Note: the PDK is modified. The flow below ran on ASAP7 with modified .lib files, in which the cells' delays, pin capacitances and power were randomly rescaled. The results are therefore not those of the original ASAP7. The other PDK files (.lef, .gds, wire RC) are unchanged.

### src/rtl/debug_trace_pkg.sv
// debug_trace_pkg: header constants, enums and beat formatting shared by the STM ATB source
package debug_trace_pkg;

    localparam logic [7:0]  HDR_DATA  = 8'h10;
    localparam logic [7:0]  HDR_OVFL  = 8'h20;
    localparam logic [63:0] SYNC_WORD = 64'h8000_0000_0000_0000;

    typedef enum logic [1:0] {SZ_1B, SZ_2B, SZ_4B, SZ_4B_ALT} size_e;
    typedef enum logic [1:0] {BT_NONE, BT_DATA, BT_OVFL, BT_SYNC} beat_e;
    typedef enum logic [2:0] {ST_OFF, ST_RUN, ST_FLUSH, ST_ACK, ST_DRAIN} state_e;

    typedef struct packed {
        logic [7:0]  channel;
        size_e       size;
        logic [31:0] data;
    } stim_t;

    function automatic size_e norm_size(input size_e s);
        return (s == SZ_4B_ALT) ? SZ_4B : s;
    endfunction

    function automatic logic [63:0] data_word(input stim_t s);
        logic [31:0] p;
        p = (s.size == SZ_1B) ? {24'b0, s.data[7:0]} :
            (s.size == SZ_2B) ? {16'b0, s.data[15:0]} : s.data;
        return {16'b0, p, s.channel, HDR_DATA | {6'b0, norm_size(s.size)}};
    endfunction

    // valid bytes minus one: two header bytes plus payload
    function automatic logic [2:0] data_bytes(input size_e s);
        return (s == SZ_1B) ? 3'd2 : (s == SZ_2B) ? 3'd3 : 3'd5;
    endfunction

endpackage

### src/rtl/trace_sync_fifo.sv
// trace_sync_fifo: first-word-fall-through stimulus FIFO with full/empty flags
module trace_sync_fifo
    import debug_trace_pkg::*;
#(
    parameter int DEPTH = 16
) (
    input  logic  clk_i,
    input  logic  rst_ni,
    input  logic  i_push,
    input  stim_t i_wdata,
    input  logic  i_pop,
    output stim_t o_rdata,
    output logic  o_full,
    output logic  o_empty
);

    localparam int          AW  = $clog2(DEPTH);
    localparam logic [AW:0] ONE = 1;

    stim_t       r_mem [DEPTH];
    logic [AW:0] r_wptr;
    logic [AW:0] r_rptr;

    always_ff @(posedge clk_i) begin
        if (i_push) r_mem[r_wptr[AW-1:0]] <= i_wdata;
    end

    always_ff @(posedge clk_i or negedge rst_ni) begin
        if (!rst_ni) begin
            r_wptr <= '0;
            r_rptr <= '0;
        end else begin
            if (i_push) r_wptr <= r_wptr + ONE;
            if (i_pop) r_rptr <= r_rptr + ONE;
        end
    end

    assign o_rdata = r_mem[r_rptr[AW-1:0]];
    assign o_empty = (r_wptr == r_rptr);
    assign o_full  = (r_wptr[AW-1:0] == r_rptr[AW-1:0]) && (r_wptr[AW] != r_rptr[AW]);

endmodule

### src/rtl/stm_atb_source.sv
// stm_atb_source: queues stimulus writes and emits single-beat DATA/OVFL/SYNC packets on ATB
module stm_atb_source
    import debug_trace_pkg::*;
#(
    parameter int FIFO_DEPTH  = 16,
    parameter int ATID_WIDTH  = 8,
    parameter int SYNC_PERIOD = 256
) (
    input  logic                  clk_i,
    input  logic                  rst_ni,
    input  logic                  enable_i,
    input  logic [ATID_WIDTH-1:0] trace_id_i,
    input  logic                  stim_valid_i,
    input  logic [7:0]            stim_channel_i,
    input  logic [1:0]            stim_size_i,
    input  logic [31:0]           stim_data_i,
    output logic                  atvalid_o,
    input  logic                  atready_i,
    output logic [ATID_WIDTH-1:0] atid_o,
    output logic [63:0]           atdata_o,
    output logic [2:0]            atbytes_o,
    input  logic                  afvalid_i,
    output logic                  afready_o,
    output logic                  busy_o
);

    state_e                r_state;
    state_e                w_state_nxt;
    beat_e                 r_type;
    beat_e                 w_sel;
    stim_t                 w_stim;
    stim_t                 w_head;
    logic                  w_full;
    logic                  w_empty;
    logic                  w_wr;
    logic                  w_push;
    logic                  w_drop;
    logic                  w_en_rise;
    logic                  w_data_hs;
    logic                  w_sync_hit;
    logic                  w_can_load;
    logic                  w_load;
    logic                  w_sync_ld;
    logic                  w_ovfl_ld;
    logic                  w_idle_out;
    logic                  r_en_q;
    logic                  r_sync_pend;
    logic                  r_ovfl_pend;
    logic                  r_atvalid;
    logic [7:0]            r_drop_cnt;
    logic [31:0]           r_beat_cnt;
    logic [63:0]           r_atdata;
    logic [63:0]           w_beat_data;
    logic [2:0]            r_atbytes;
    logic [2:0]            w_beat_bytes;
    logic [ATID_WIDTH-1:0] r_atid;

    assign w_stim     = '{channel: stim_channel_i, size: size_e'(stim_size_i), data: stim_data_i};
    assign w_wr       = stim_valid_i & enable_i & (r_state != ST_FLUSH);
    assign w_push     = w_wr & ~w_full;
    assign w_drop     = w_wr & w_full;
    assign w_en_rise  = enable_i & ~r_en_q;
    assign w_data_hs  = r_atvalid & atready_i & (r_type == BT_DATA);
    // the beat that completes a period hands over to SYNC on the same edge
    assign w_sync_hit = (SYNC_PERIOD != 0) && w_data_hs && ((r_beat_cnt + 32'd1) == 32'(SYNC_PERIOD));
    assign w_can_load = ~r_atvalid | atready_i;
    assign w_sel      = ((r_sync_pend | w_sync_hit) && r_state == ST_RUN && enable_i) ? BT_SYNC :
                        r_ovfl_pend ? BT_OVFL : !w_empty ? BT_DATA : BT_NONE;
    assign w_load     = w_can_load & (w_sel != BT_NONE);
    assign w_sync_ld  = w_load & (w_sel == BT_SYNC);
    assign w_ovfl_ld  = w_load & (w_sel == BT_OVFL);
    assign w_idle_out = w_empty & ~r_ovfl_pend & ~r_atvalid;

    assign w_beat_data  = (w_sel == BT_SYNC) ? SYNC_WORD :
                          (w_sel == BT_OVFL) ? {48'b0, r_drop_cnt, HDR_OVFL} : data_word(w_head);
    assign w_beat_bytes = (w_sel == BT_SYNC) ? 3'd7 :
                          (w_sel == BT_OVFL) ? 3'd1 : data_bytes(w_head.size);

    trace_sync_fifo #(.DEPTH(FIFO_DEPTH)) u_fifo (
        .clk_i   (clk_i),
        .rst_ni  (rst_ni),
        .i_push  (w_push),
        .i_wdata (w_stim),
        .i_pop   (w_load && w_sel == BT_DATA),
        .o_rdata (w_head),
        .o_full  (w_full),
        .o_empty (w_empty)
    );

    always_comb begin
        w_state_nxt = r_state;
        case (r_state)
            ST_OFF:   w_state_nxt = afvalid_i ? ST_ACK : enable_i ? ST_RUN : ST_OFF;
            ST_RUN:   w_state_nxt = !enable_i ? ST_DRAIN : afvalid_i ? ST_FLUSH : ST_RUN;
            ST_FLUSH: w_state_nxt = w_idle_out ? ST_ACK : ST_FLUSH;
            ST_ACK:   w_state_nxt = enable_i ? ST_RUN : ST_OFF;
            ST_DRAIN: w_state_nxt = w_idle_out ? ST_OFF : ST_DRAIN;
            default:  w_state_nxt = ST_OFF;
        endcase
    end

    always_ff @(posedge clk_i or negedge rst_ni) begin
        if (!rst_ni) begin
            r_state     <= ST_OFF;
            r_en_q      <= 1'b0;
            r_sync_pend <= 1'b0;
            r_ovfl_pend <= 1'b0;
            r_drop_cnt  <= '0;
            r_beat_cnt  <= '0;
        end else begin
            r_state     <= w_state_nxt;
            r_en_q      <= enable_i;
            r_sync_pend <= w_en_rise | (enable_i & ~w_sync_ld & (r_sync_pend | w_sync_hit));
            r_ovfl_pend <= w_ovfl_ld ? w_drop : (r_ovfl_pend | w_drop);
            r_drop_cnt  <= w_ovfl_ld ? {7'b0, w_drop} :
                           (w_drop && r_drop_cnt != 8'hFF) ? r_drop_cnt + 8'd1 : r_drop_cnt;
            r_beat_cnt  <= w_sync_ld ? '0 : w_data_hs ? r_beat_cnt + 32'd1 : r_beat_cnt;
        end
    end

    always_ff @(posedge clk_i or negedge rst_ni) begin
        if (!rst_ni) begin
            r_atvalid <= 1'b0;
            r_type    <= BT_NONE;
            r_atdata  <= '0;
            r_atbytes <= '0;
            r_atid    <= '0;
        end else if (w_can_load) begin
            r_atvalid <= w_load;
            if (w_load) begin
                r_type    <= w_sel;
                r_atdata  <= w_beat_data;
                r_atbytes <= w_beat_bytes;
                r_atid    <= trace_id_i;
            end
        end
    end

    assign atvalid_o = r_atvalid;
    assign atdata_o  = r_atdata;
    assign atbytes_o = r_atbytes;
    assign atid_o    = r_atid;
    assign afready_o = (r_state == ST_ACK);
    assign busy_o    = ~w_empty | r_atvalid | r_sync_pend | r_ovfl_pend;

endmodule

### config.mk
export PLATFORM = asap7
export DESIGN_NAME = stm_atb_source
export DESIGN_NICKNAME = d
export VERILOG_FILES = /design/src/rtl/debug_trace_pkg.sv /design/src/rtl/trace_sync_fifo.sv /design/src/rtl/stm_atb_source.sv
export SDC_FILE = /design/constraint.sdc
export NUM_CORES = 1
export LEC_CHECK = 0
export ABC_AREA = 1
export BUFFER_PORTS_ARGS = -buffer_cell BUFx4_ASAP7_75t_R
export CAP_MARGIN = 30
export CORE_MARGIN = 1.5
export CORE_UTILIZATION = 62
export CORNER = TC
export CTS_CLUSTER_SIZE = 30
export DETAILED_ROUTE_END_ITERATION = 8
export GPL_TIMING_DRIVEN = 0
export PLACE_DENSITY_LB_ADDON = 0.25
export SYNTH_ARGS = -nofsm -noshare
export SYNTH_HDL_FRONTEND = slang
export SYNTH_SLANG_ARGS = --single-unit
export TC_NLDM_LIB_FILES = /design/modified/asap7sc7p5t_AO_RVT_TT_nldm_211120.lib /design/modified/asap7sc7p5t_INVBUF_RVT_TT_nldm_220122.lib /design/modified/asap7sc7p5t_OA_RVT_TT_nldm_211120.lib /design/modified/asap7sc7p5t_SIMPLE_RVT_TT_nldm_211120.lib /design/modified/asap7sc7p5t_SEQ_RVT_TT_nldm_220123.lib
### constraint.sdc
# times in ps, capacitances in fF
create_clock -name clk_i -period 435 [get_ports clk_i]
set_input_delay 65.25 -clock clk_i [delete_from_list [all_inputs] [get_ports clk_i]]
set_output_delay 65.25 -clock clk_i [all_outputs]
set_load 0.5 [all_outputs]
### asap7_excerpts/config.mk
# Excerpt of asap7/config.mk
# The design's config.mk overrides what is set with ?=.
export DONT_USE_CELLS          = *x1p*_ASAP7* *xp*_ASAP7*
export DONT_USE_CELLS          += SDF* ICG*
export IO_PLACER_H             ?= M4
export IO_PLACER_V             ?= M5
export PLACE_DENSITY ?= 0.60
export MIN_ROUTING_LAYER       ?= M2
export MIN_CLK_ROUTING_LAYER   ?= M4
export MAX_ROUTING_LAYER       ?= M7
### asap7_excerpts/tech.lef
# Excerpt of asap7/lef/asap7_tech_1x_201209.lef
LAYER M2
  TYPE ROUTING ;
  DIRECTION HORIZONTAL ;
  WIDTH 0.018 ;
  PITCH 0.045 0.036 ;
END M2
LAYER M3
  TYPE ROUTING ;
  DIRECTION VERTICAL ;
  PITCH 0.036 ;
  WIDTH 0.018 ;
END M3
LAYER M4
  TYPE ROUTING ;
  DIRECTION HORIZONTAL ;
  PITCH 0.048 ;
  WIDTH 0.024 ;
END M4
LAYER M5
  TYPE ROUTING ;
  DIRECTION VERTICAL ;
  PITCH 0.048 ;
  WIDTH 0.024 ;
END M5
LAYER M6
  TYPE ROUTING ;
  DIRECTION HORIZONTAL ;
  PITCH 0.064 ;
  WIDTH 0.032 ;
END M6
LAYER M7
  TYPE ROUTING ;
  DIRECTION VERTICAL ;
  PITCH 0.064 ;
  WIDTH 0.032 ;
  TYPE ROUTING ;
  DIRECTION VERTICAL ;
END M7
# Excerpt of asap7/lef/asap7sc7p5t_28_R_1x_220121a.lef
SITE asap7sc7p5t
  CLASS CORE ;
  SIZE 0.054 BY 0.270 ;
END asap7sc7p5t
### asap7_excerpts/setRC.tcl
# Excerpt of asap7/setRC.tcl
# Resistance in kohm and capacitance in fF, per um of wire. Final timing uses extracted values instead.
set_layer_rc -layer M2 -resistance 4.62311E-02 -capacitance 1.84542E-01
set_layer_rc -layer M3 -resistance 3.63251E-02 -capacitance 1.53955E-01
set_layer_rc -layer M4 -resistance 2.03083E-02 -capacitance 1.89434E-01
set_layer_rc -layer M5 -resistance 1.93005E-02 -capacitance 1.71593E-01
set_layer_rc -layer M6 -resistance 1.18619E-02 -capacitance 1.76146E-01
set_layer_rc -layer M7 -resistance 1.25311E-02 -capacitance 1.47030E-01
set_wire_rc -signal -resistance 3.23151E-02 -capacitance 1.73323E-01
set_wire_rc -clock -resistance 5.13971E-02 -capacitance 1.44549E-01
### asap7_excerpts/modified/cells.lib
/* Modified .lib (not the original ASAP7 values) */
/* Excerpt of the modified library that the flow read. Cells: for some kinds of gate, the type with
   the most total area after synthesis (run 1). It also covers part of the worst setup path after
   layout (run 1). Some of that path's arcs have their delay table, with only the index points near
   the path's slews and loads. Of an arc's conditions, only those that set its delay on the path are
   kept. The other tables are samples, cut to their first index points. Units and nominal
   conditions, the same in each file, are given once. Other cells, attributes and tables are
   omitted. */
/* /design/modified/asap7sc7p5t_AO_RVT_TT_nldm_211120.lib (modified) */
library (asap7sc7p5t_AO_RVT_TT_nldm_211120) {
  delay_model : table_lookup;
  capacitive_load_unit (1,ff);
  leakage_power_unit : "1pW";
  time_unit : "1ps";
  voltage_unit : "1V";
  input_threshold_pct_fall : 50;
  input_threshold_pct_rise : 50;
  nom_voltage : 0.7;
  output_threshold_pct_fall : 50;
  output_threshold_pct_rise : 50;
  slew_lower_threshold_pct_fall : 10;
  slew_lower_threshold_pct_rise : 10;
  slew_upper_threshold_pct_fall : 90;
  slew_upper_threshold_pct_rise : 90;
  lu_table_template (delay_template_7x7_x1) {
    variable_1 : input_net_transition;
    variable_2 : total_output_net_capacitance;
  }
  cell (AO21x1_ASAP7_75t_R) {
    area : 0.08748;
    leakage_power () {
      value : 58.2398;
    }
    pin (Y) {
      direction : output;
      function : "(A1 * A2) + (B)";
    }
    pin (A1) {
      direction : input;
      capacitance : 0.478181;
    }
    pin (A2) {
      direction : input;
      capacitance : 0.490217;
    }
    pin (B) {
      direction : input;
      capacitance : 0.490834;
    }
  }
  cell (AO32x1_ASAP7_75t_R) {
    area : 0.11664;
    pin (Y) {
      direction : output;
      function : "(A1 * A2 * A3) + (B1 * B2)";
      timing () {
        related_pin : "B2";
        timing_sense : positive_unate;
        timing_type : combinational;
        when : "(A1 * A2 * !A3 * B1)";
        cell_fall (delay_template_7x7_x1) {
          index_1 ("5, 10, 20");
          index_2 ("0.72, 1.44, 2.88");
          values ( \
            "25.4908, 28.5813, 33.6588", \
            "26.8029, 29.8643, 34.9772", \
            "29.5684, 32.6399, 37.7541" \
          );
        }
      }
    }
    pin (A1) {
      direction : input;
      capacitance : 0.432063;
    }
    pin (A2) {
      direction : input;
      capacitance : 0.35851;
    }
    pin (A3) {
      direction : input;
      capacitance : 0.400181;
    }
    pin (B1) {
      direction : input;
      capacitance : 0.381024;
    }
    pin (B2) {
      direction : input;
      capacitance : 0.344974;
    }
  }
}
/* /design/modified/asap7sc7p5t_INVBUF_RVT_TT_nldm_220122.lib (modified) */
library (asap7sc7p5t_INVBUF_RVT_TT_nldm_211120) {
  lu_table_template (delay_template_7x7_x1) {
    variable_1 : input_net_transition;
    variable_2 : total_output_net_capacitance;
  }
  cell (BUFx2_ASAP7_75t_R) {
    area : 0.0729;
    leakage_power () {
      value : 72.3058;
    }
    pin (Y) {
      direction : output;
      function : "A";
      timing () {
        related_pin : "A";
        timing_sense : positive_unate;
        timing_type : combinational;
        cell_fall (delay_template_7x7_x1) {
          index_1 ("10, 20, 40, 80");
          index_2 ("5.76, 11.52, 23.04");
          values ( \
            "20.5114, 27.4801, 41.0661", \
            "23.0512, 30.0933, 43.6726", \
            "27.8681, 34.8648, 48.3838", \
            "34.6326, 41.7048, 55.341" \
          );
        }
      }
    }
    pin (A) {
      direction : input;
      capacitance : 0.609078;
    }
  }
  cell (INVx1_ASAP7_75t_R) {
    area : 0.04374;
    leakage_power () {
      value : 48.0893;
    }
    pin (Y) {
      direction : output;
      function : "!A";
      timing () {
        related_pin : "A";
        timing_sense : negative_unate;
        timing_type : combinational;
        cell_rise (delay_template_7x7_x1) {
          index_1 ("40, 80");
          index_2 ("0.72, 1.44, 2.88");
          values ( \
            "17.4158, 22.9754, 31.3421", \
            "23.403, 31.2169, 43.0022" \
          );
        }
      }
    }
    pin (A) {
      direction : input;
      capacitance : 0.626127;
    }
  }
}
/* /design/modified/asap7sc7p5t_OA_RVT_TT_nldm_211120.lib (modified) */
library (asap7sc7p5t_OA_RVT_TT_nldm_211120) {
  lu_table_template (delay_template_7x7_x1) {
    variable_1 : input_net_transition;
    variable_2 : total_output_net_capacitance;
  }
  power_lut_template (power_template_7x7_x1) {
    variable_1 : input_transition_time;
    variable_2 : total_output_net_capacitance;
  }
  cell (OA21x2_ASAP7_75t_R) {
    area : 0.10206;
    leakage_power () {
      value : 92.4674;
    }
    pin (Y) {
      direction : output;
      function : "(A1 * B) + (A2 * B)";
      timing () {
        related_pin : "A2";
        timing_sense : positive_unate;
        timing_type : combinational;
        cell_fall (delay_template_7x7_x1) {
          index_1 ("20, 40, 80, 160");
          index_2 ("1.44, 2.88");
          values ( \
            "31.3724, 35.2165", \
            "38.053, 41.9194", \
            "47.6513, 51.7556", \
            "61.0936, 65.5034" \
          );
        }
      }
      internal_power () {
        related_pin : "B";
        when : "(!A1 * A2)";
        rise_power (power_template_7x7_x1) {
          index_1 ("5, 10");
          index_2 ("1.44, 2.88, 5.76");
          values ( \
            "0.133873, 0.140342, 0.146906", \
            "0.131019, 0.137293, 0.144025" \
          );
        }
      }
    }
    pin (A1) {
      direction : input;
      capacitance : 0.554684;
    }
    pin (A2) {
      direction : input;
      capacitance : 0.584891;
    }
    pin (B) {
      direction : input;
      capacitance : 0.572654;
    }
  }
}
/* /design/modified/asap7sc7p5t_SIMPLE_RVT_TT_nldm_211120.lib (modified) */
library (asap7sc7p5t_SIMPLE_RVT_TT_nldm_211120) {
  lu_table_template (delay_template_7x7_x1) {
    variable_1 : input_net_transition;
    variable_2 : total_output_net_capacitance;
  }
  power_lut_template (power_template_7x7_x1) {
    variable_1 : input_transition_time;
    variable_2 : total_output_net_capacitance;
  }
  cell (AND2x2_ASAP7_75t_R) {
    area : 0.08748;
    leakage_power () {
      value : 145.292;
    }
    pin (Y) {
      direction : output;
      function : "(A * B)";
      timing () {
        related_pin : "A";
        timing_sense : positive_unate;
        timing_type : combinational;
        cell_rise (delay_template_7x7_x1) {
          index_1 ("5, 10");
          index_2 ("1.44, 2.88");
          values ( \
            "19.2292, 22.775", \
            "20.4278, 23.963" \
          );
        }
      }
    }
    pin (A) {
      direction : input;
      capacitance : 0.512326;
    }
    pin (B) {
      direction : input;
      capacitance : 0.557901;
    }
  }
  cell (NAND2x1_ASAP7_75t_R) {
    area : 0.08748;
    leakage_power () {
      value : 71.1637;
    }
    pin (Y) {
      direction : output;
      function : "(!A) + (!B)";
      timing () {
        related_pin : "A";
        timing_sense : negative_unate;
        timing_type : combinational;
        cell_rise (delay_template_7x7_x1) {
          index_1 ("10, 20, 40");
          index_2 ("0.72, 1.44");
          values ( \
            "7.2555, 9.0924", \
            "9.45042, 11.2527", \
            "12.7989, 15.1922" \
          );
        }
      }
      internal_power () {
        related_pin : "B";
        rise_power (power_template_7x7_x1) {
          index_1 ("5, 10, 20");
          index_2 ("0.72, 1.44, 2.88");
          values ( \
            "0.191956, 0.199592, 0.205776", \
            "0.184404, 0.190387, 0.197307", \
            "0.176934, 0.181486, 0.188381" \
          );
        }
      }
    }
    pin (A) {
      direction : input;
      capacitance : 1.18822;
    }
    pin (B) {
      direction : input;
      capacitance : 1.1884;
    }
  }
  cell (NOR2x1_ASAP7_75t_R) {
    area : 0.08748;
    leakage_power () {
      value : 73.8565;
    }
    pin (Y) {
      direction : output;
      function : "(!A * !B)";
      timing () {
        related_pin : "A";
        timing_sense : negative_unate;
        timing_type : combinational;
        cell_rise (delay_template_7x7_x1) {
          index_1 ("5, 10, 20");
          index_2 ("0.72, 1.44");
          values ( \
            "6.45732, 8.40936", \
            "7.50346, 9.4709", \
            "9.16443, 11.3537" \
          );
        }
      }
    }
    pin (A) {
      direction : input;
      capacitance : 1.20163;
    }
    pin (B) {
      direction : input;
      capacitance : 1.22062;
    }
  }
  cell (OR3x1_ASAP7_75t_R) {
    area : 0.08748;
    leakage_power () {
      value : 74.0899;
    }
    pin (Y) {
      direction : output;
      function : "(A) + (B) + (C)";
      timing () {
        related_pin : "A";
        timing_sense : positive_unate;
        timing_type : combinational;
        cell_rise (delay_template_7x7_x1) {
          index_1 ("5, 10, 20");
          index_2 ("0.72, 1.44, 2.88");
          values ( \
            "8.11587, 9.98265, 13.5302", \
            "9.13804, 11.0013, 14.5545", \
            "10.8918, 12.7596, 16.3166" \
          );
        }
      }
    }
    pin (A) {
      direction : input;
      capacitance : 0.496868;
    }
    pin (B) {
      direction : input;
      capacitance : 0.464572;
    }
    pin (C) {
      direction : input;
      capacitance : 0.464812;
    }
  }
  cell (TIEHIx1_ASAP7_75t_R) {
    area : 0.04374;
    leakage_power () {
      value : 0.491026;
    }
    pin (H) {
      direction : output;
      function : "1";
    }
  }
  cell (XOR2x2_ASAP7_75t_R) {
    area : 0.16038;
    leakage_power () {
      value : 131.612;
    }
    pin (Y) {
      direction : output;
      function : "(A * !B) + (!A * B)";
      timing () {
        related_pin : "A";
        timing_sense : positive_unate;
        timing_type : combinational;
        when : "!B";
        cell_rise (delay_template_7x7_x1) {
          index_1 ("5, 10");
          index_2 ("1.44, 2.88, 5.76");
          values ( \
            "22.1734, 25.9339, 32.3788", \
            "23.3346, 27.0925, 33.5373" \
          );
        }
      }
    }
    pin (A) {
      direction : input;
      capacitance : 0.893212;
    }
    pin (B) {
      direction : input;
      capacitance : 0.94287;
    }
  }
}
/* /design/modified/asap7sc7p5t_SEQ_RVT_TT_nldm_220123.lib (modified) */
library (asap7sc7p5t_SEQ_RVT_TT_nldm_220123) {
  lu_table_template (delay_template_7x7) {
    variable_1 : input_net_transition;
    variable_2 : total_output_net_capacitance;
  }
  power_lut_template (passive_power_template_7x1) {
    variable_1 : input_transition_time;
  }
  cell (DFFASRHQNx1_ASAP7_75t_R) {
    area : 0.37908;
    pin (QN) {
      direction : output;
      function : "IQN";
      timing () {
        related_pin : "CLK";
        timing_sense : non_unate;
        timing_type : rising_edge;
        cell_fall (delay_template_7x7) {
          index_1 ("10, 20");
          index_2 ("5.76, 11.52, 23.04");
          values ( \
            "65.8996, 83.1952, 114.214", \
            "68.5902, 85.8872, 116.906" \
          );
        }
      }
    }
    pin (CLK) {
      direction : input;
      capacitance : 0.462899;
    }
    pin (D) {
      direction : input;
      capacitance : 0.561679;
    }
    pin (RESETN) {
      direction : input;
      capacitance : 0.73979;
    }
    pin (SETN) {
      direction : input;
      capacitance : 1.07945;
    }
    ff (IQN,IQNN) {
      clear : "!SETN";
      clocked_on : "CLK";
      next_state : "!D";
      preset : "!RESETN";
    }
  }
  cell (DFFHQNx1_ASAP7_75t_R) {
    area : 0.2916;
    leakage_power () {
      value : 195.276;
    }
    pin (QN) {
      direction : output;
      function : "IQN";
    }
    pin (CLK) {
      direction : input;
      capacitance : 0.474736;
      internal_power () {
        when : "(!D * !QN)";
        fall_power (passive_power_template_7x1) {
          index_1 ("5, 10, 20");
          values ( \
            "0.344302, 0.342243, 0.338704" \
          );
        }
      }
    }
    pin (D) {
      direction : input;
      capacitance : 0.558822;
    }
    ff (IQN,IQNN) {
      clocked_on : "CLK";
      next_state : "!D";
    }
  }
}
The following results are with the modified .lib, not the original.
# Yosys cells after proc, flatten, opt, wreduce, memory -nomap -nowiden
# Memories as Yosys holds them, arrays and structs flattened.
# Cells that the tools add are included.
# op_classes
div_mod_pow	0
reduce_logical	12
bitwise_logic	27
n_eq_ne	16
shifts	0
mux	26
add_sub_neg	4
mul	0
magnitude_cmp	0
# op_table
cell	n
$mux W32	4
$mux W64	1
$mux W48	1
$add A32 B1 Y32 const B	1
$eq A32 B9 Y1 const B	1
$mux W3	7
$mux W8	2
$pmux W3 S5	1
$and A1 B1 Y1	14
$add A5 B1 Y5 const B	2
$add A8 B1 Y8 const B	1
$mux W2	4
$ne A8 B8 Y1 const B	1
$or A1 B1 Y1	7
$eq A2 B1 Y1 const B	3
$eq A2 B2 Y1 const B	3
$eq A3 B2 Y1 const B	2
$logic_and A1 B1 Y1	6
$mux W1	6
$not A1 Y1	6
$reduce_bool A2 Y1	3
$eq A5 B5 Y1	1
$eq A4 B4 Y1	1
$eq A3 B1 Y1 const B	1
6 further kinds	6
# totals
latchBits	0
memories	1
elab_cells	99
romBits	0
ram_bits	672
ff_bits	134
input_bits	56
# mem_list
memory	words	word_bits	read_ports	rd_ports_with_merged_regs	wr	line_no	rtl
u_fifo.r_mem	16	42	1	0	1	trace_sync_fifo.sv:20	stim_t r_mem [DEPTH];

# Longest topological paths before layout
# Gate-level depths: netlist (run 1).
# logic_depth
depth_word	14
mapped_depth	19

# Modules after synthesis
# Synthesis (run 1) repeated with hierarchy kept, for this count alone.
# hier_totals
hier_cells	4751
area_unflattened_um2	637.306
# modules_own_cells
mod	seq_area_each_um2	area_per_inst_um2	n_inst	cells_each
trace_sync_fifo	199.746	526.221	1	3884
stm_atb_source	39.803	111.085	1	867

# Worst setup path before layout (run 1)
# No wires, ideal clock.
# synth_timing
path_type	flip-flop to flip-flop
from	register r_beat_cnt[0]
to	register r_beat_cnt[17]
setup_slack_ps	120.9
stages_incl_launch_ff	17
setup_ps	14.8
required_ps	420.2
t_arrival_ps	299.3
cell_sequence	DFFASRHQNx1 > NOR2x2 > NAND2x2 > NOR2x2 > NAND2x1 > XOR2x1 > NOR2x1 > NAND2x1 > NOR2x1 > NAND3x1 > NAND2x2 > NAND2x2 > NOR2x1 > NOR2x2 > BUFx4f > NAND2x1 > NAND2x1
# synth_via
elab_chain_cells	11
elab_cells_between_ends	14
# synth_rtl
element	line_no	rtl
start, declared	stm_atb_source.sv:51	logic [31:0] r_beat_cnt;
start signal, assigned	stm_atb_source.sv:117	r_beat_cnt <= w_sync_ld ? '0 : w_data_hs ? r_beat_cnt + 32'd1 : r_beat_cnt;
$add A32 B1 Y32 (*)	stm_atb_source.sv:65, stm_atb_source.sv:117	
$eq A32 B9 Y1	stm_atb_source.sv:65	assign w_sync_hit = (SYNC_PERIOD != 0) && w_data_hs && ((r_beat_cnt + 32'd1) == 32'(SYNC_PERIOD));
$logic_and A1 B1 Y1	stm_atb_source.sv:65	
$or A1 B1 Y1	stm_atb_source.sv:67	assign w_sel = ((r_sync_pend | w_sync_hit) && r_state == ST_RUN && enable_i) ? BT_SYNC :
$logic_and A1 B1 Y1 (2 in series)	stm_atb_source.sv:67	
$mux W2	stm_atb_source.sv:67	
$reduce_bool A2 Y1	stm_atb_source.sv:69	assign w_load = w_can_load & (w_sel != BT_NONE);
$and A1 B1 Y1	stm_atb_source.sv:69	
$and A1 B1 Y1	stm_atb_source.sv:70	assign w_sync_ld = w_load & (w_sel == BT_SYNC);
$mux W32 or $reduce_bool A2 Y1 (tied branches)	n/a	
# Every way passes the cells marked *; elsewhere a longest branch is shown, timed or not. The select of a mux whose other input is x is not followed.
# A chain may end at the register's enable or synchronous reset.

# Worst setup path after layout (run 1)
# layout_timing
from	register u_fifo.r_rptr[1]
to	register r_atdata[42] (netlist: atdata_o[42])
# layout_via
elab_chain_cells	7
elab_cells_between_ends	16
# layout_rtl
element	line_no	rtl
start, declared	trace_sync_fifo.sv:22	logic [AW:0] r_rptr;
start signal, assigned	trace_sync_fifo.sv:34	if (i_pop) r_rptr <= r_rptr + ONE;
parallel branches: the longest is 7 deep, another holds $mem_v2 Z16 W42	n/a	
end signal, assigned	stm_atb_source.sv:132	r_atdata <= w_beat_data;
end, declared	stm_atb_source.sv:52	logic [63:0] r_atdata;
# Several ways; the timed one is not identified.

# Use of the excerpt's cells after synthesis (run 1)
# synth_cells_by_type
cell	n	total_area_um2
DFFHQNx1	672	195.955
NAND2x1	751	65.697
OA21x2	601	61.338
DFFASRHQNx1	115	43.594
AO21x1	497	43.478
NOR2x1	385	33.680
BUFx2	294	21.433
INVx1	395	17.277
OR3x1	92	8.048
XOR2x2	15	2.406
AND2x2	26	2.274
AO32x1	15	1.750
TIEHIx1	1	0.044
other types (23)	467	60.376
total	4326	557.350

# Cell delays on the worst setup path of the routed design (run 1)
# With extracted wires. A load is pins plus wire; the timer also models wire resistance, so a delay can differ from the table's value at that load.
# layout_path_start
path_type	flip-flop to flip-flop
launch_clk_at_ps	73.1
# layout_path_arcs
cell	pins	edge_in_out	wire_delay_in_ps	in_slew_ps	load_cap_fF	arc_delay_ps	t_out_ps
DFFASRHQNx1	CLK to QN	rise to fall	0.0	18.4	7.05	71.1	144.2
INVx1	A to Y	fall to rise	2.2	55.1	2.75	34.7	181.2
NAND2x1	B to Y	rise to fall	0.2	41.4	13.34	31.9	213.2
BUFx2	A to Y	fall to fall	3.4	56.6	9.91	33.8	250.4
BUFx2	A to Y	fall to fall	0.2	31.3	15.86	34.3	284.9
BUFx2	A to Y	fall to fall	8.5	52.6	14.35	38.4	331.8
OA21x2	A2 to Y	fall to fall	2.6	42.8	0.81	37.0	371.4
AO32x1	B2 to Y	fall to fall	0.1	11.0	1.20	29.1	400.5
OAI21x1	A2 to Y	fall to rise	0.1	13.4	4.71	30.7	431.4
NAND3x1	A to Y	rise to fall	1.6	58.6	1.38	11.0	443.9
NAND2x1	A to Y	fall to rise	0.1	14.1	0.70	8.1	452.2
# layout_path_end
t_arrival_ps	452.2
required_ps	493.5
setup_slack_ps	41.3

The following results are with the modified .lib, not the original.
==> flow_metrics.tcl, run 1 <==
set metrics [dict create \
    cts_buffers 39 \
    cts.clk_slew.worst_paths_ps 18 \
    clockRootBuffer "BUFx8" \
    period_minus_slack_ps 394 \
    drt_iter0_markers 1129 \
    crit-reg2reg-launch "u_fifo.r_rptr[1]$_DFFE_PN0P_" \
    ctsResizeCount 0 \
    criticalPathCategory "flop to flop" \
    design.core.area_sq_um 890 \
    ys_seq_area_share_pct 43.0 \
    via_per_inst 8.60 \
    rr_endpoint "atdata_o[42]$_DFFE_PN0P_" \
    hold_slack_ps 8.88 \
    fmax_mhz 2540 \
    synthFlopType "DFFHQNx1" \
    drv_cap 0 \
    fillers 4780 \
    wl_per_cell_um 3.42 \
    async_flop_share_pct 14.6 \
    gr-total-overflow 0 \
    cp_max_fo 10 \
    synth.avg_cell_area_sq_um 0.129 \
    placed_area_sq_um 581 \
    antenna_cells 0 \
    reg2reg_depth 10 \
    startpoint_type "flop" \
    synth_area_sq_um 557 \
    yosys.area.top_type_share_pct 35.2 \
    slew_violations 0 \
    dpl.hpwl_mm 11.8 \
    finalClockSkew_ps 10.2 \
    final-hold-violation-count 0 \
    min_path_type "input pin to asynchronous set/reset pin" \
    drcViolationCount 0 \
    multi_input_area_sq_um 271 \
    crit_chain "INVx1, NAND2x1, BUFx2, BUFx2, BUFx2, OA21x2, AO32x1, OAI21x1, NAND3x1, NAND2x1" \
    ys_ff_latch 787 \
    io_pins 134 \
    clkLatencyLatePin_ps 76 \
    totalWireLength_mm 16.8 \
    finish.utilization_pct 67.2 \
    clkSinkCount 787 \
    cpMostUsedCell "BUFx2" \
    powerDensity_mw_per_mm2 15700 \
    p_leak_nw 353 \
    grt_max_degree 116 \
    reg2reg_slack_ps 41 \
    timing.slew.headroom_pct 4.42 \
    peakVddDrop_mv 6.30 \
    clk_path_buf_depth 3 \
    setup_viol 0 \
    area_growth_pct 7.30 \
    design_area_sq_um 598 \
    start_util_pct 62.6 \
    max_stage_delay_ps 71 \
    worst_pin_slew_ps 306 \
    io_buffer_count 98 \
    drive_gt1_share_pct 27.4 \
    ys_warn_count 1 \
    synth_cell_types 36 \
    cp.arrival_ps 452 \
    drtAntennaViolNets 0 \
    grt_pass1_vias 35500 \
    num-nets-final 4654 \
    synth_area_leaders "DFFHQNx1 (35%), NAND2x1 (12%), OA21x2 (11%)" \
    synth.most_common_cell "NAND2x1" \
    dr.pass1.iters 5 \
    grt_first_pass_wirelength_mm 23.2 \
    fin_cells 4903 \
    setup_tns_ps 0 \
    yosys-top-cells-count "NAND2x1 (751), DFFHQNx1 (672), OA21x2 (601)" \
    synth_cells 4326 \
    cts_setup_buffers 0 \
    finalPower_mw 9.40 \
    dieWidth_um 33.0 \
    dieArea_sq_mm 0.00109 \
    rsz0062_at_grt "no" \
    dp_cells 4832 \
    outcome "finished, final reports clean" \
    synth.largest_area_cell "DFFHQNx1" \
    end_kind "flop" \
    rows 110 \
    worst_path_max_delay_cell "DFFASRHQNx1" \
    layout_setup_ws_ps 41.3 \
    grt_usage_pct 18.0 \
    via_count 42200 \
    fin_crit_sh_pct 90.5 \
    cts_tree "built" \
    pre_cts_ws_ps 64.0 \
    required_ps 494 \
    dieHeight_um 33.0 \
    htreeDepth 2 \
    register_area_sq_um 240 \
    finalWeightedCongestion 0.686 \
]
-- area by class of cell --
cell class | count | share of cell area [%]
clock inverters | 17 | 0.395
well taps | 276 | 1.35
repair buffers | 99 | 1.68
flip-flops and latches | 787 | 40.1
tie cells | 134 | 0.980
multi-input cells | 2778 | 45.3
inverters | 396 | 2.90
plain buffers | 363 | 4.89
clock buffers | 53 | 2.41
-- cells in the final DEF (no fill, tap or decap), types with 48 or more instances in the layout --
cell type and count:
NAND3x1 86, OR3x1 92, BUFx3 48, DFFHQNx1 672
AO21x1 497, AO221x1 86, BUFx2 298, NOR2x1 385
NAND2x1 751, TIEHIx1 115, DFFASRHQNx1 115, INVx1 395
OA21x2 601, BUFx4 98
-- state kept, by name (all words and copies together), names as in the netlist --
register       cells
u_fifo.r_mem     672
atdata_o          45
r_beat_cnt        32
atid_o             8
r_drop_cnt         8
u_fifo.r_rptr      5
u_fifo.r_wptr      5
atbytes_o          3
r_state            3
r_type             2
atvalid_o          1
r_en_q             1
r_ovfl_pend        1
r_sync_pend        1
-- where the power goes --
group	leakage, nW	total [mW]	switching [mW]	internal [mW]
combinational	197	5.02	2.92	2.10
sequential	143	2.85	0.598	2.25
clock	13.9	1.53	0.798	0.731
total	353	9.40	4.32	5.09
-- critical path: cells and delay by family, from the launching register on --
kind,cells,cell delay (ps)
compound gates,3,97
buf+inv,4,141
flops,1,71
simple gates,3,51
-- worst max path at each step --
stage	startpoint	end	slack, ps
finish	u_fifo.r_rptr[1]$_DFFE_PN0P_	atdata_o[42]$_DFFE_PN0P_	41
global route	u_fifo.r_rptr[1]$_DFFE_PN0P_	atdata_o[42]$_DFFE_PN0P_	46
CTS	u_fifo.r_rptr[1]$_DFFE_PN0P_	atdata_o[42]$_DFFE_PN0P_	59
detailed placement	u_fifo.r_rptr[1]$_DFFE_PN0P_	atdata_o[42]$_DFFE_PN0P_	64
global placement	u_fifo.r_rptr[1]$_DFFE_PN0P_	atdata_o[42]$_DFFE_PN0P_	64
floorplan	r_beat_cnt[0]$_DFFE_PN0P_	r_beat_cnt[17]$_DFFE_PN0P_	121
-- repair_timing --
item                                    CTS  global route
endpoints found under the setup margin    0             0
hold endpoints to repair                  1             0
hold buffers                              1             0
-- kinds of logic after synthesis --
kind of cell	count (synthesis)	share of synthesized area (%)
and+or+nand+nor	1410	23.4
AOI/OAI and AO/OA	1343	24.5
DFF	787	43.0
buffers and inverters	759	8.36
xor gates and xnor gates	25	0.730
other	2	0.0157
-- routing by layer --
layer / up-vias / global-route usage, % / wire length [um]
M7: - / 0.195 / 21
M5: 61 / 3.74 / 577
M1: 14500 / - / -
M2: 22700 / 39.9 / 5050
M3: 4339 / 35.3 / 7660
M4: 520 / 8.74 / 3370
M6: 6 / 0.569 / 103
Note: power is estimated with default switching activity, not from simulation.
==> run 2: changes to the inputs <==
--- a/config.mk
+++ b/config.mk
@@ -14,7 +14,7 @@
 export CTS_CLUSTER_SIZE = 30
 export DETAILED_ROUTE_END_ITERATION = 8
 export GPL_TIMING_DRIVEN = 0
-export PLACE_DENSITY_LB_ADDON = 0.25
+export PLACE_DENSITY = 0.82
 export SYNTH_ARGS = -nofsm -noshare
 export SYNTH_HDL_FRONTEND = slang
 export SYNTH_SLANG_ARGS = --single-unit
The following results are with the modified .lib, not the original.
==> run 2 against run 1 <==
  * Via count up 0.25%
  * Power up 0.37%
  * Fmax up 1.5%
  * Final cell count about the same
  * Critical endpoint is now atdata_o[40]$_DFFE_PN0P_
  * Highest routed layer unchanged
==> flow_metrics.tcl, run 2 (synthesis results as in run 1) <==
set metrics [dict create \
    placed_area_sq_um 581 \
    powerDensity_mw_per_mm2 15800 \
    fmax_mhz 2580 \
    clkLatencyLatePin_ps 76 \
    final-hold-violation-count 0 \
    internal_power_mw 5.11 \
    grt_first_pass_wirelength_mm 23.2 \
    design.core.area_sq_um 890 \
    drive_gt1_share_pct 27.4 \
    startpoint_type "flop" \
    m2_length_mm 4.97 \
    cp_max_fo 10 \
    setup_tns_ps 0 \
    m4_length_mm 3.58 \
    grt_pass1_vias 35200 \
    design_area_sq_um 598 \
    dieWidth_um 33.0 \
    final_common_cell "NAND2x1" \
    drv_cap 0 \
    clkSinkCount 787 \
    start_util_pct 62.6 \
    fillers 4739 \
    rows 110 \
    wl_per_cell_um 3.45 \
    dieHeight_um 33.0 \
    dr.pass1.iters 5 \
    cts.clk_slew.worst_paths_ps 15 \
    finalWeightedCongestion 0.688 \
    min_path_type "input pin to flop" \
    via_count 42300 \
    clk_path_buf_depth 3 \
    hold_depth 3 \
    cp.arrival_ps 441 \
    sw_frac_of_total_pct 45.9 \
    drcViolationCount 0 \
    hold_slack_ps 6.66 \
    io_buffer_count 98 \
    drt_iter0_markers 1103 \
    largest_reg_flops 672 \
    timing.slew.headroom_pct 18.2 \
    p_leak_nw 354 \
    clockRootBuffer "BUFx8" \
    criticalPathCategory "flop to flop" \
    antenna_cells 0 \
    end_kind "flop" \
    required_ps 488 \
    fin_crit_sh_pct 89.2 \
    gr-total-overflow 0 \
    finalPower_mw 9.44 \
    drtAntennaViolNets 0 \
    layout_common_cells "NAND2x1 (751), DFFHQNx1 (672), OA21x2 (601), AO21x1 (497), INVx1 (395)" \
    grt_max_degree 116 \
    power_frac_comb_pct 53.3 \
    worst_pin_slew_ps 262 \
    pwr-share-clk_pct 16.4 \
    p_sw_mw 4.33 \
    io_pins 134 \
    multi_input_area_sq_um 271 \
    cts_tree "built" \
    finish.utilization_pct 67.2 \
    htreeDepth 2 \
    cts_setup_buffers 0 \
    grt.m3_usage_pct 35.5 \
    reg2reg_depth 10 \
    grt_busiest_layer "M2" \
    slew_violations 0 \
    totalWireLength_mm 16.9 \
    grt_use_m4_pct 9.43 \
    dieArea_sq_mm 0.00109 \
    outcome "finished, final reports clean" \
    num-nets-final 4655 \
    seq_power_share_pct 30.3 \
    setup_viol 0 \
    period_minus_slack_ps 388 \
    ctsResizeCount 0 \
    register_area_sq_um 240 \
    grt_usage_pct 18.1 \
    area_growth_pct 7.34 \
    via_per_inst 8.61 \
    dpl.hpwl_mm 11.8 \
    wl_m3_mm 7.71 \
    finalClockSkew_ps 11.2 \
    cts_buffers 40 \
    peakVddDrop_mv 6.01 \
    m2_usage_pct 39.8 \
    rsz0062_at_grt "no" \
]
==> run 2: cell types whose count changed in the layout (fill, tap and decap cells not counted), moves of 2 or more <==
cell / before / now
CKINVDCx8: 0 / 2
BUFx2: 298 / 300
INVx3: 7 / 3
INVx4: 6 / 4
BUFx5: 0 / 2
INVx2: 1 / 3
==> run 2: stage by stage <==
stage               worst slack, ps  instances
global placement               67.2       4832
detailed placement             68.3       4832
finish                         47.1       4905
floorplan                       121       4458
global route                   45.0       4905
CTS                            59.7       4905
==> run 2: worst paths after layout <==
check                                              from                    endpoint  slack (ps)
setup / recovery           u_fifo.r_rptr[1]$_DFFE_PN0P_    atdata_o[40]$_DFFE_PN0P_          47
hold / removal                            trace_id_i[3]       atid_o[3]$_DFFE_PN0P_           7
setup reg to reg           u_fifo.r_rptr[1]$_DFFE_PN0P_    atdata_o[40]$_DFFE_PN0P_          47
hold reg to reg                        r_en_q$_DFF_PN0_       r_sync_pend$_DFF_PN0_          47
max in group asynchronous                        rst_ni       atid_o[0]$_DFFE_PN0P_         335
min in group asynchronous                        rst_ni  r_beat_cnt[13]$_DFFE_PN0P_          17
==> run 2: layout make-up <==
class                   count  area share (%)
plain buffers             363            4.89
clock buffers              57            2.50
clock inverters            15           0.348
inverters                 396            2.90
multi-input cells        2778            45.3
flip-flops and latches    787            40.0
well taps                 276            1.35
tie cells                 134           0.980
repair buffers             99            1.68
==> run 2: routing by layer <==
layer	vias up	share of wire, %
M7	-	0.15
M6	8	0.53
M5	64	3.2
M4	551	21
M3	4506	46
M2	22600	29
M1	14500	-
==> run 2: critical path, stage by stage, from the launching register on <==
cell and delay (ps):
DFFASRHQNx1 70, INVx1 35, NAND2x1 32, BUFx2 35, BUFx2 33, BUFx2 37, OA21x2 36, AO22x1 30
AOI22x1 24, NAND3x1 9, NAND2x1 7
==> run 2: power groups by stage <==
stage               combinational (mW)  sequential, mW  clock [mW]
global route                      5.17            2.90        1.58
detailed placement                4.91            2.88           0
global placement                  4.86            2.87           0
finish                            5.03            2.86        1.55
floorplan                         3.92            2.82           0
CTS                               4.93            2.85        1.53
==> run 2: repair_timing <==
action	4_1_cts	5_1_grt
setup endpoints to repair	0	0
hold buffers	1	0
hold endpoints to repair	1	0
==> run 3: changes to the inputs <==
--- a/config.mk
+++ b/config.mk
@@ -13,7 +13,6 @@
 export CORNER = TC
 export CTS_CLUSTER_SIZE = 30
 export DETAILED_ROUTE_END_ITERATION = 8
-export GPL_TIMING_DRIVEN = 0
 export PLACE_DENSITY = 0.82
 export SYNTH_ARGS = -nofsm -noshare
 export SYNTH_HDL_FRONTEND = slang
The following results are with the modified .lib, not the original.
==> run 3 against run 2 <==
  * Clock power fell by 6%
  * Fmax rose by 4.1%
  * Sequential power hardly changed
  * Clock-buffer cell count decreased by 5
  * Design area decreased by 3.3%
  * Worst setup slack gained 15 ps
  * Final cell count decreased by 5.5%
  * Critical path depth is 6 higher
  * Critical endpoint is now atid_o[7]$_DFFE_PN0P_
  * Via count fell by 13%
  * Hold slack got worse by 0.17 ps
==> flow_metrics.tcl, run 3 (synthesis results as in run 1) <==
set metrics [dict create \
    cts.clk_slew.worst_paths_ps 16 \
    gr-total-overflow 0 \
    grt_usage_pct 12.4 \
    rsz0062_at_grt "no" \
    sw_frac_of_total_pct 44.1 \
    finalWeightedCongestion 0.569 \
    grt_pass1_vias 31900 \
    crit_start "r_beat_cnt[0]$_DFFE_PN0P_" \
    setup_tns_ps 0 \
    cpMostUsedCell "NAND2x1" \
    final-hold-violation-count 0 \
    fillers 4557 \
    dieArea_sq_mm 0.00109 \
    io_buffer_count 114 \
    clkLatencyLatePin_ps 73 \
    internal_power_mw 4.93 \
    dieWidth_um 33.0 \
    powerDensity_mw_per_mm2 15300 \
    drv_cap 0 \
    cts_tree "built" \
    start_util_pct 62.6 \
    cp_max_fo 14 \
    rows 110 \
    startpoint_type "flop" \
    htreeDepth 2 \
    fin_cells 4634 \
    drtAntennaViolNets 0 \
    ctsResizeCount 0 \
    final_common_cell "NAND2x1" \
    design.core.area_sq_um 890 \
    clockRootBuffer "BUFx8" \
    drcViolationCount 0 \
    reg2reg_slack_ps 63 \
    cts_setup_buffers 0 \
    reg2reg_depth 16 \
    outcome "finished, final reports clean" \
    dieHeight_um 33.0 \
    dp_cells 4565 \
    peakVddDrop_mv 8.39 \
    period_minus_slack_ps 372 \
    dpl.hpwl_mm 7.10 \
    required_ps 486 \
    pwr-share-clk_pct 16.5 \
    seq_power_share_pct 32.3 \
    finalClockSkew_ps 9.68 \
    crit-reg2reg-launch "r_beat_cnt[0]$_DFFE_PN0P_" \
    area_growth_pct 3.82 \
    min_path_type "input pin to asynchronous set/reset pin" \
    antenna_cells 0 \
    grt_max_degree 101 \
    criticalPathCategory "flop to flop" \
    clkSinkCount 787 \
    p_sw_mw 3.89 \
    layout_common_cells "NAND2x1 (751), DFFHQNx1 (672), OA21x2 (601), AO21x1 (497), INVx1 (389)" \
    num-nets-final 4386 \
    worst_path_max_delay_cell "DFFASRHQNx1" \
    rr_endpoint "atid_o[7]$_DFFE_PN0P_" \
    drt_iter0_markers 895 \
    largest_reg_flops 672 \
    cp.arrival_ps 424 \
    setup_viol 0 \
    dr.pass1.iters 4 \
    totalWireLength_mm 11.5 \
    worst_pin_slew_ps 265 \
    max_stage_delay_ps 65 \
    timing.slew.headroom_pct 17.3 \
    slew_violations 0 \
    fin_crit_sh_pct 85.6 \
    p_leak_nw 339 \
    hold_slack_ps 6.50 \
    clk_path_buf_depth 3 \
    fmax_mhz 2680 \
    drive_gt1_share_pct 23.0 \
    cts_buffers 38 \
    via_count 36800 \
    finalPower_mw 8.83 \
    wl_per_cell_um 2.48 \
    end_kind "flop" \
    grt_first_pass_wirelength_mm 17.5 \
    io_pins 134 \
    via_per_inst 7.94 \
    crit_chain "NOR2x2, NAND2x2, NOR2x1, XOR2x2, NAND2x1, NOR2x1, NAND2x1, NOR2x1, NAND3x1, NAND2x2, AOI21x1, BUFx3, AOI21x1, BUFx6f, NAND2x1, NAND2x1" \
    setup.worst_path.end "atid_o[7]$_DFFE_PN0P_" \
    power_frac_comb_pct 51.2 \
]
## run 3: how the worst min path moves through the flow
stage,cells past startpoint,from,to,slack (ps)
final,1,rst_ni,r_beat_cnt[22]$_DFFE_PN0P_,6
after floorplan,2,r_beat_cnt[30]$_DFFE_PN0P_,r_beat_cnt[30]$_DFFE_PN0P_,46
after global placement,2,r_en_q$_DFF_PN0_,r_sync_pend$_DFF_PN0_,47
after detailed placement,2,r_beat_cnt[30]$_DFFE_PN0P_,r_beat_cnt[30]$_DFFE_PN0P_,48
after global routing,1,rst_ni,r_beat_cnt[22]$_DFFE_PN0P_,6
after CTS,3,trace_id_i[4],atid_o[4]$_DFFE_PN0P_,6
## run 3: final cells by class
cell class,count,area (sq um),share of cell area (%)
Multi-Input combinational cell,2778,271,46.9
Sequential cell,787,240,41.4
Timing Repair Buffer,195,21.0,3.63
Inverter,396,17.5,3.03
Clock buffer,52,14.0,2.42
Tap cell,276,8.05,1.39
Tie cell,134,5.86,1.01
Clock inverter,16,1.56,0.270
## run 3: worst max-delay path, delay by kind of cell (launching register included)
family,cells,cell delay (ps)
flops,1,65
xor+xnor,1,40
buf+inv,2,50
compound gates,2,52
simple gates,11,133
## run 3: power groups by stage
stage / Combinational, mW / Clock (mW) / Sequential [mW]
floorplan: 3.92 / 0 / 2.82
global placement: 4.43 / 0 / 2.88
detailed placement: 4.48 / 0 / 2.88
CTS: 4.50 / 1.45 / 2.85
global route: 4.73 / 1.51 / 2.90
finish: 4.52 / 1.45 / 2.85
## run 3: layer usage
| layer | track usage (%) | wire (um) | up-vias |
|---|---|---|---|
| M7 | 0 | 0 | - |
| M6 | 0 | 0 | 0 |
| M5 | 1.51 | 194 | 0 |
| M4 | 2.83 | 1630 | 162 |
| M3 | 24.5 | 5340 | 2483 |
| M2 | 31.7 | 4320 | 20200 |
| M1 | - | - | 13900 |
## run 3: what timing repair did
action                                  4_1_cts  5_1_grt
endpoints found under the hold margin         1        0
endpoints found under the setup margin        0        0
hold buffers                                  1        0
## run 3: through the flow
stage	setup slack [ps]	area, sq um	utilization (%)
2_1_floorplan	121	563	-
3_3_place_gp	78.6	563	63.3
3_5_place_dp	72.4	563	63.3
4_1_cts	67.6	579	65.0
5_1_grt	54.8	579	65.0
6_report	62.5	579	65.0
